==> src/rtl/divider_target_tx.sv <==
// Serial loader for a downstream clock divider's target word: valid/ready in, MSB-first
// target_data/target_clock out, then a latch strobe. DIVIDER_TARGET_TX_PARITY_EN appends even parity.
module divider_target_tx #(
  parameter int WORD_WIDTH  = 16,
  parameter int HALF_PERIOD = 4,
  parameter int MIN_TARGET  = 2
) (
  input  logic                  system_clock,
  input  logic                  external_reset_n,
  input  logic                  load_valid,
  input  logic [WORD_WIDTH-1:0] load_target,
  output logic                  load_ready,
  output logic                  target_clock,
  output logic                  target_data,
  output logic                  target_latch,
  output logic                  busy,
  output logic                  done,
  output logic                  reject
);

`ifdef DIVIDER_TARGET_TX_PARITY_EN
  localparam int NBITS = WORD_WIDTH + 1;
`else
  localparam int NBITS = WORD_WIDTH;
`endif
  localparam int IW = $clog2(NBITS);

  localparam logic [1:0] S_IDLE  = 2'd0;
  localparam logic [1:0] S_SETUP = 2'd1;
  localparam logic [1:0] S_HIGH  = 2'd2;
  localparam logic [1:0] S_LATCH = 2'd3;

  localparam logic [7:0] HP_LAST = 8'(HALF_PERIOD - 1);

  logic [1:0]       state;
  logic [7:0]       cnt;
  logic [NBITS-1:0] sreg;
  logic [IW-1:0]    idx;
  logic [NBITS-1:0] frame_word;
  logic             hp_end;

`ifdef DIVIDER_TARGET_TX_PARITY_EN
  assign frame_word = {load_target, ^load_target};
`else
  assign frame_word = load_target;
`endif

  assign hp_end = (cnt == HP_LAST);

  // Every output is a flop written together with the state it belongs to, so nothing glitches.
  always_ff @(posedge system_clock or negedge external_reset_n) begin
    if (!external_reset_n) begin
      state        <= S_IDLE;
      cnt          <= '0;
      sreg         <= '0;
      idx          <= '0;
      load_ready   <= 1'b1;
      target_clock <= 1'b0;
      target_data  <= 1'b0;
      target_latch <= 1'b0;
      busy         <= 1'b0;
      done         <= 1'b0;
      reject       <= 1'b0;
    end else begin
      done   <= 1'b0;
      reject <= 1'b0;
      case (state)
        S_IDLE: begin
          if (load_valid) begin
            if (load_target < WORD_WIDTH'(MIN_TARGET)) begin
              reject <= 1'b1;
            end else begin
              state       <= S_SETUP;
              cnt         <= '0;
              sreg        <= frame_word;
              idx         <= IW'(NBITS - 1);
              busy        <= 1'b1;
              load_ready  <= 1'b0;
              target_data <= frame_word[NBITS-1];
            end
          end
        end
        S_SETUP: begin
          if (hp_end) begin
            state        <= S_HIGH;
            cnt          <= '0;
            target_clock <= 1'b1;
          end else begin
            cnt <= cnt + 8'd1;
          end
        end
        S_HIGH: begin
          if (hp_end) begin
            cnt          <= '0;
            target_clock <= 1'b0;
            if (idx == '0) begin
              state        <= S_LATCH;
              target_data  <= 1'b0;
              target_latch <= 1'b1;
            end else begin
              // Data moves on the falling edge so it is settled long before the next rise.
              state       <= S_SETUP;
              idx         <= idx - 1'b1;
              target_data <= sreg[idx - 1'b1];
            end
          end else begin
            cnt <= cnt + 8'd1;
          end
        end
        S_LATCH: begin
          if (hp_end) begin
            state        <= S_IDLE;
            cnt          <= '0;
            sreg         <= '0;
            target_latch <= 1'b0;
            busy         <= 1'b0;
            load_ready   <= 1'b1;
            done         <= 1'b1;
          end else begin
            cnt <= cnt + 8'd1;
          end
        end
        default: begin
          state <= S_IDLE;
          cnt   <= '0;
        end
      endcase
    end
  end

endmodule
==> config.mk <==
export PLATFORM = asap7
export DESIGN_NAME = divider_target_tx
export DESIGN_NICKNAME = d
export VERILOG_FILES = /design/src/rtl/divider_target_tx.sv
export SDC_FILE = /design/constraint.sdc
export NUM_CORES = 1
export LEC_CHECK = 0
export ABC_AREA = 1
export BUFFER_PORTS_ARGS = -buffer_cell BUFx2_ASAP7_75t_R
export CORE_MARGIN = 1.2
export CORE_UTILIZATION = 25
export CORNER = BC
export DETAILED_ROUTE_END_ITERATION = 10
export PLACE_DENSITY_LB_ADDON = 0.3
export SYNTH_ARGS = -nofsm -noshare
export SYNTH_HDL_FRONTEND = slang
export SYNTH_SLANG_ARGS = --single-unit
==> constraint.sdc <==
# times in ps, capacitances in fF
create_clock -name system_clock -period 310 [get_ports system_clock]
set_input_delay 31 -clock system_clock [delete_from_list [all_inputs] [get_ports system_clock]]
set_output_delay 31 -clock system_clock [all_outputs]
set_load 0.5 [all_outputs]
==> impl_results.md, run 1 <==
- Outcome: completed
- Synth area leader: DFFASRHQNx1
- Syn_area_per_cell: between 0.1 and 0.15 um^2
- Static leakage: 17.76 nW
- DRT Pass-1 Iters: 3
- Initial Utilization: 0.2546
- Total clock sinks: 37
- WL per Instance: 1.712 um
- Final hold vios: 0
- CTS HTree Levels: 2
- Tmin final: ~250 ps
- DR vias: roughly 2400
- Cts repair resizes: 0
- Pwr Total: roughly 1.1 mW
- Rows: 43
- Gr ovfl total: 0
- Gpl congestion: 0.5409
- Crit share post-route: 0.8205
- TritonCTS clock tree: done
- Critical path class: reg2reg
- Area growth syn-to-layout: 18.77%
- Die Y: around 14 um
- Drt drc: 0
- Unrepaired setup endpoints after global routing: false
- Max incr delay on CP: 46 ps
- Yosys cell types: 29
- Antenna-violating nets left: 0
- PwrDens: approximately 28000 mW/mm^2
- Largest net degree at the start of global routing: 38
- Post-Synthesis Cells: 264
- YS warnings: 1
- Die Area: approximately 200 um^2
- CP Data Required Time: 337 ps
- Max frequency: 3.932 GHz
- CP Launch Point: state[1]
- Clock transition at path regs: 17 ps
- Crit path max-delay cell type: DFFASRHQNx1
- Most common cell after layout, fill and taps aside: INVx1
- CTS root buf: BUFx4
- CTS Buf Count: 5
- Total track usage: 0.04500
- Slew Limit Fails: 0
- Yosys top cell area share: 0.4049
- Syn Std Cell Area: approximately 35 um^2
- Diodes inserted: 0
- Routed Wire Length: 714 um
- CP Launch Type: register
- Maximum Capacitance Violations: 0
- Dpl cells: between 400 and 500
- Top delay family on crit path: simple AND/OR/NAND/NOR gates
- Area contributors post-synth: DFFASRHQNx1 40%, OAI21x1 15%, NAND2x1 6.8%
- Nets@finish: 350
- Worst r2r src: state[1]
- Worst setup EP type: register
- Final Setup Violations: 0
- Non-Filler Instances: 417
- Die W: around 14 um
- Worst slew pin tran: 125.0 ps
- Commonest cells after routing, fill and taps aside: 53 x INVx1, 44 x OAI21x1, 37 x DFFASRHQNx1, 37 x TIEHIx1, 29 x BUFx2
- Core area: 136.0 um^2
- VDD IR max: 6.620 mV
- Clock Tree Buf Depth: 2
- # port buffers: 25
- Min-Delay Startpoint: load_target[4]
- DP Worst Slack: 58.88 ps
- Layout fillers: 652
- Data arrival, critical path: 282 ps
- First-pass GRT wire length: 1.122 mm
- Worst Path Max Fanout: 13
- Vias/cell: 5.731
- Worst-Skew Late Latency: 42 ps
- Multi-input logic area: 17.45 um^2
- Seq/Total Area, Yosys: 0.4049
- WP buf/inv: 2
- Synthesized flop and latch total: 37
- Seq. cell area: 14.03 um^2
- Share of cells above drive strength 1: 0.1752
- Final WS setup: 55.65 ps
- Vias in the first global route: between 2000 and 2500
- Clock Skews: 3.012 ps
- Slew HR: 0.6093
- HP Class: in2reg
- DR iter-0 viols: 40
- Setup TNS: 0 ps
- Ports: 26
- DP HPWL: 573.5 um
- Worst-path cell chain: AND2x4, INVx3, NOR2x1, AOI21x1, NAND2x2, NOR2x2, INVx4, OAI21x1
## synth_stat cells
library cell	n
AND4x1	2
AOI21x1	6
XOR2x2	4
OR4x1	4
OA21x2	3
BUFx3	1
AO21x1	13
NAND2x1	27
BUFx6f	1
AND2x4	1
NAND2x2	1
OAI22x1	9
INVx4	1
AND5x1	1
TIEHIx1	1
DFFASRHQNx1	37
AND2x2	8
OR3x1	1
NOR2x2	1
NOR2x1	25
AOI211x1	2
INVx3	1
INVx1	53
OAI21x1	44
NAND3x1	4
BUFx4f	1
AO32x1	1
AND3x1	7
BUFx2	4
## tightest hold or removal path: cells and delay by family
family	cells	cell delay (ps)
compound gates	2	12
buf+inv	1	12
## layout make-up
cell class | count | share of cell area
clock buffer | 7 | 0.01843
inverter | 55 | 0.06024
multi-input combinational | 164 | 0.4242
sequential | 37 | 0.3409
tap | 86 | 0.06095
tie | 37 | 0.03933
timing repair buffer | 31 | 0.05599
## logic make-up after synthesis
family / count (synthesis) / share of synthesized area
AO/OA/AOI/OAI: 78 / 0.2614
other: 1 / 0.001263
flip-flops: 37 / 0.4049
XOR/XNOR: 4 / 0.01852
AND/OR/NAND/NOR: 82 / 0.2239
buffers and inverters: 62 / 0.09007
## state kept, by name, summed over array words and instances, names as in the netlist
register and flops:
state 2, busy 1, idx 4, reject 1
load_ready 1, done 1, sreg 16, cnt 8
target_latch 1, target_clock 1, target_data 1
## what timing repair did
action                    in CTS  in global routing
hold endpoints to repair       1                  2
hold buffers                   1                  2
setup buffers                  0                  0
## routing by layer
layer  up-vias  routed length [um]  part of all wire  GRT usage
M7           -                   0                 0          0
M6           0                   0                 0          0
M5           0                  22             0.031    0.01154
M4          26                  40             0.056    0.01484
M3         101                 364              0.51    0.09261
M2        1321                 286              0.40    0.09922
M1         942                   -                 -          -
## power breakdown
part           switching, mW  internal [mW]
Combinational          0.437          0.243
Sequential            0.0665          0.279
Clock                 0.0578         0.0573
## per-stage QoR
step / hold slack (ps) / utilization / area, um^2
after floorplan: 5.208 / - / 36.22
after global placement: 39.29 / 0.2953 / 40.17
after detailed placement: 39.08 / 0.2953 / 40.17
after CTS: 0.3279 / 0.3014 / 41.00
after global routing: 0.1339 / 0.3024 / 41.14
final: 0.1798 / 0.3024 / 41.14
## final timing paths
path / depth (start not counted) / slack (ps) / endpoint
max: 8 / 56 / sreg[9]
min: 3 / 0.2 / sreg[4]
max reg2reg: 8 / 56 / sreg[9]
min reg2reg: 1 / 39 / busy
max in group asynchronous: 1 / 248 / load_ready
min in group asynchronous: 1 / 10 / sreg[7]
Power figures use the tool's default switching activity.
==> run 2: changes to the inputs <==
- ABC_AREA: 1 -> 0
- clock period: 310 -> 204 ps (I/O delays scaled with it)
==> impl_results.md, run 2 <==
- Outcome: completed
- DRT Pass-1 Iters: 4
- Grt peak-use layer: M2
- Rows: 39
- Most common cell after layout, fill and taps aside: BUFx2
- Slew HR: 0.6746
- CP Launch Type: register
- Max incr delay on CP: roughly 44 ps
- First-pass GRT wire length: 998 um
- CTS root buf: BUFx4
- GR Util M2: 0.1059
- Core area: 112.0 um^2
- Clock transition at path regs: 17 ps
- Total clock sinks: 37
- Routed M2 length: between 200 and 300 um
- Worst r2r src: cnt[6]
- Worst setup EP type: register
- Final WS setup: 8.132 ps
- PwrDens: 29260 mW/mm^2
- Max reg flops: 16
- Dpl cells: around 350
- Post-synth top cells: 37 x DFFASRHQNx1, 33 x INVx1, 13 x AO21x1, 13 x NAND2x1
- Nets@finish: 314
- M3 wire len: 297 um
- Vias/cell: 5.912
- CP Data Required Time: roughly 230 ps
- CTS Buf Count: 5
- Tmin final: 195.9 ps
- Die Area: 171.6 um^2
- Count leader, synth: DFFASRHQNx1
- GR M3 Demand/Resource: 0.09078
- Slew Limit Fails: 0
- Syn Std Cell Area: 28.62 um^2
- Post-Synthesis Cells: 197
- Biggest regs: sreg (16), cnt (8), idx (4)
- YS warnings: 1
- Top delay family on crit path: simple AND/OR/NAND/NOR gates
- Total track usage: 0.04571
- Die Y: 13.10 um
- Vias in the first global route: between 2000 and 2500
- M4 WL post-DR: 48 um
- Ports: 26
- Area contributors post-synth: DFFASRHQNx1 49%, INVx1 5.0%, AO32x2 4.1%
- Synth area leader: DFFASRHQNx1
- DP Worst Slack: -2.846 ps
- Final hold vios: 0
- WL per Instance: 1.639 um
- Largest net degree at the start of global routing: 30
- GRT M4 Usage: 0.01581
- Share of cells above drive strength 1: 0.3682
- Maximum Capacitance Violations: 0
- DR iter-0 viols: 53
- Initial Utilization: 0.2555
- Commonest cells after routing, fill and taps aside: 42 x BUFx2, 37 x DFFASRHQNx1, 37 x TIEHIx1
- DP HPWL: between 400 and 500 um
- CTS HTree Levels: 2
- Critical path class: reg2reg
- HP Class: in2async
- DR vias: 2211
- Async SR Flop Fraction: 1.000
- Top FF cell, synth: DFFASRHQNx1
- Seq/Total Area, Yosys: 0.4901
- TritonCTS clock tree: done
- Drt drc: 0
- Yosys cell types: 30
- Static leakage: 19.47 nW
- Worst slew pin tran: 104.1 ps
- Synthesized flop and latch total: 37
- Area growth syn-to-layout: 32.09%
- Data arrival, critical path: 224 ps
- Worst Path Max Fanout: 5
- Diodes inserted: 0
- Final Setup Violations: 0
- Gr ovfl total: 0
- Gpl congestion: 0.5828
- Biggest register: sreg
- Crit path max-delay cell type: DFFASRHQNx1
- Setup TNS: 0 ps
- Non-Filler Instances: 374
- Routed Wire Length: a little over 600 um
- Antenna-violating nets left: 0
- Yosys top cell area share: 0.4901
- Die W: 13.10 um
- Unrepaired setup endpoints after global routing: false
- Clock Tree Buf Depth: 2
- Layout Utilization: 0.3375
- VDD IR max: 4.967 mV
- Max frequency: 5.105 GHz
- Syn_area_per_cell: 0.1453 um^2
- Pwr Total: 1.106 mW
- Crit share post-route: 0.9601
- CP Launch Point: cnt[6]
- Clock Skews: approximately 2.4 ps
- # port buffers: 25
- Post-CTS Setup Inserts: 0
- Worst-Skew Late Latency: 42 ps
- WP buf/inv: 2
- Worst-path cell chain: AND5x1, AND3x4, OR2x2, INVx2, OR3x2, BUFx3, AOI22x1
-- run 2: cell families after synthesis --
logic type	Yosys count	synth area share
other	1	0.001528
AO/OA/AOI/OAI	60	0.2384
flip-flops	37	0.4901
XOR/XNOR	3	0.01681
AND/OR/NAND/NOR	52	0.1722
buffers and inverters	44	0.08100
-- run 2: power breakdown --
part	switching, mW	internal (mW)	total [mW]
Sequential	0.0525	0.316	0.368
Clock	0.0983	0.0864	0.185
Combinational	0.277	0.276	0.553
Total	0.428	0.679	1.11
-- run 2: worst paths after layout --
check | endpoint | slack, ps | cells after the start
max reg2reg | load_ready | 8 | 7
max in group asynchronous | state[0] | 147 | 3
max | load_ready | 8 | 7
min reg2reg | target_data | 39 | 1
min | idx[0] | 1 | 2
min in group system_clock | sreg[10] | 3 | 3
-- run 2: area by class of cell --
cell class / instances / area, um^2
Clock buffer: 6 / 0.6853
Clock inverter: 2 / 0.1604
Fill cell: 545 / 74.21
Inverter: 33 / 1.458
Multi-Input combinational cell: 117 / 12.54
Sequential cell: 37 / 14.03
Tap cell: 78 / 2.274
Tie cell: 37 / 1.618
Timing Repair Buffer: 64 / 5.045
-- run 2: metrics by stage --
stage | hold slack (ps) | instance area [um^2]
after global routing | 2.652 | 37.81
after detailed placement | 37.78 | 35.53
final | 1.272 | 37.81
after CTS | 2.729 | 37.70
after global placement | 37.81 | 35.53
after floorplan | -5.392 | 30.33
-- run 2: layer usage --
layer	vias up	share of wire
M3	94	0.48
M2	1250	0.42
M7	-	0
M6	0	0
M4	13	0.078
M1	854	-
M5	0	0.018
-- run 2: repair_timing --
item	4_1_cts	5_1_grt
setup endpoints to repair	1	2
endpoints found under the hold margin	43	0
gates resized for setup	0	1
hold buffers	17	0
cloned	1	1
pin swaps	1	2
==> run 3: changes to the inputs <==
- SETUP_SLACK_MARGIN: unset -> 15.0
==> impl_results.md, run 3 (same netlist as run 2, synthesis figures left out) <==
- Outcome: completed
- Drt drc: 0
- Ports: 26
- Slew Limit Fails: 0
- Die W: 13.10 um
- Final hold slack: 1.306 ps
- Max frequency: 5.166 GHz
- Data arrival, critical path: 222 ps
- First-pass GRT wire length: 1.026 mm
- M3 wire len: between 300 and 400 um
- M4 WL post-DR: 53 um
- Gpl congestion: 0.5498
- CP Launch Type: register
- Worst setup EP type: register
- Commonest cells after routing, fill and taps aside: 42 x BUFx2, 37 x DFFASRHQNx1, 37 x TIEHIx1
- Worst slew pin tran: between 80 and 90 ps
- R2r setup slk: 10 ps
- WL per Instance: 1.682 um
- Core area: around 110 um^2
- Max reg flops: 16
- Gr ovfl total: 0
- Biggest regs: sreg (16), cnt (8), idx (4)
- Routed Wire Length: 641 um
- Slew HR: 0.7327
- Vias/cell: between 5 and 6
- Worst R2R Path Depth: 7
- Antenna-violating nets left: 0
- Dpl cells: 347
- Share of cells above drive strength 1: 0.3795
- Routed M2 length: 262 um
- Total clock sinks: 37
- CTS Buf Count: 5
- Most common cell after layout, fill and taps aside: BUFx2
- Clock Skews: about 2.8 ps
- Worst Path Max Fanout: 5
- Diodes inserted: 0
- Nets@finish: 321
- PwrDens: 30050 mW/mm^2
- Worst r2r src: cnt[5]
- Layout fillers: 539
- Unrepaired setup endpoints after global routing: true
- Static leakage: 20.68 nW
- DP HPWL: ~440 um
- Biggest register: sreg
- Final Setup Violations: 0
- CP Data Required Time: about 230 ps
- CTS HTree Levels: 2
- Total track usage: 0.04694
- Critical path class: reg2reg
- Die Y: 13.10 um
- RR Endpoint: load_ready
- CTS root buf: BUFx4
- Largest net degree at the start of global routing: 26
- Tmin final: roughly 190 ps
- Clock transition at path regs: 18 ps
- DRT Pass-1 Iters: 3
- DR iter-0 viols: 56
- Crit share post-route: 0.9489
- Rows: 39
- Final hold vios: 0
- Setup TNS: 0 ps
- Clock Tree Buf Depth: 2
- Area growth syn-to-layout: 35.30%
- Non-Filler Instances: approximately 380
- Maximum Capacitance Violations: 0
- Die Area: approximately 170 um^2
- Layout Utilization: 0.3457
- Initial Utilization: 0.2555
- DR vias: 2241
- Vias in the first global route: approximately 2000
- VDD IR max: 5.774 mV
- # port buffers: 25
- Worst-Skew Late Latency: 42 ps
- HP Class: in2async
- TritonCTS clock tree: done
run 3: where the power goes:
part / leakage, nW / switching [mW] / internal, mW
clock: 0.647 / 0.0999 / 0.0864
combinational: 15.9 / 0.299 / 0.317
sequential: 4.10 / 0.0453 / 0.316
total: 20.7 / 0.444 / 0.719
run 3: worst max-delay path by stage:
stage,cells past startpoint,from,endpoint
after floorplan,7,cnt[6],busy
after global placement,7,cnt[3],load_ready
after detailed placement,7,cnt[3],load_ready
after CTS,7,cnt[5],load_ready
after global routing,7,cnt[5],load_ready
final,7,cnt[5],load_ready
run 3: timing repair:
action,4_1_cts,5_1_grt
endpoints found under the hold margin,39,0
pin swaps,2,3
resized for setup,1,4
cloned,2,1
setup buffers,3,3
hold buffers,17,0
endpoints found under the setup margin,18,19
run 3: per-stage QoR:
step / worst slack (ps) / total power [mW] / cell area [um^2]
6_report: 10.43 / 1.163 / 38.72
3_3_place_gp: -2.699 / 0.8986 / 35.65
4_1_cts: 9.988 / 1.125 / 38.19
5_1_grt: 7.423 / 1.207 / 38.72
2_1_floorplan: -3.469 / 0.7765 / 30.33
3_5_place_dp: -3.813 / 0.9002 / 35.65
run 3: cell type report:
cell class,count,area (um^2),area share
tie cells,37,1.618,0.04179
repair buffers,70,5.745,0.1483
clock buffers,6,0.6853,0.01770
inverters,33,1.502,0.03878
well taps,78,2.274,0.05873
clock inverters,2,0.1604,0.004142
multi-input cells,118,12.71,0.3283
flip-flops and latches,37,14.03,0.3622
run 3: metal layers:
| metal | track usage | vias to the layer above | share of wire |
|---|---|---|---|
| M1 | - | 870 | - |
| M2 | 0.1065 | 1255 | 0.41 |
| M3 | 0.09547 | 102 | 0.49 |
| M4 | 0.01605 | 12 | 0.083 |
| M5 | 0.01070 | 2 | 0.019 |
| M6 | 0 | 0 | 0 |
| M7 | 0 | - | 0 |
run 3: worst max-delay path: stages, from the launching register on:
cell,delay (ps)
DFFASRHQNx1,44
AND5x1,34
AND3x4,22
OR2x6,18
INVx5,6
OR3x2,28
BUFx3,16
AOI22x1,10
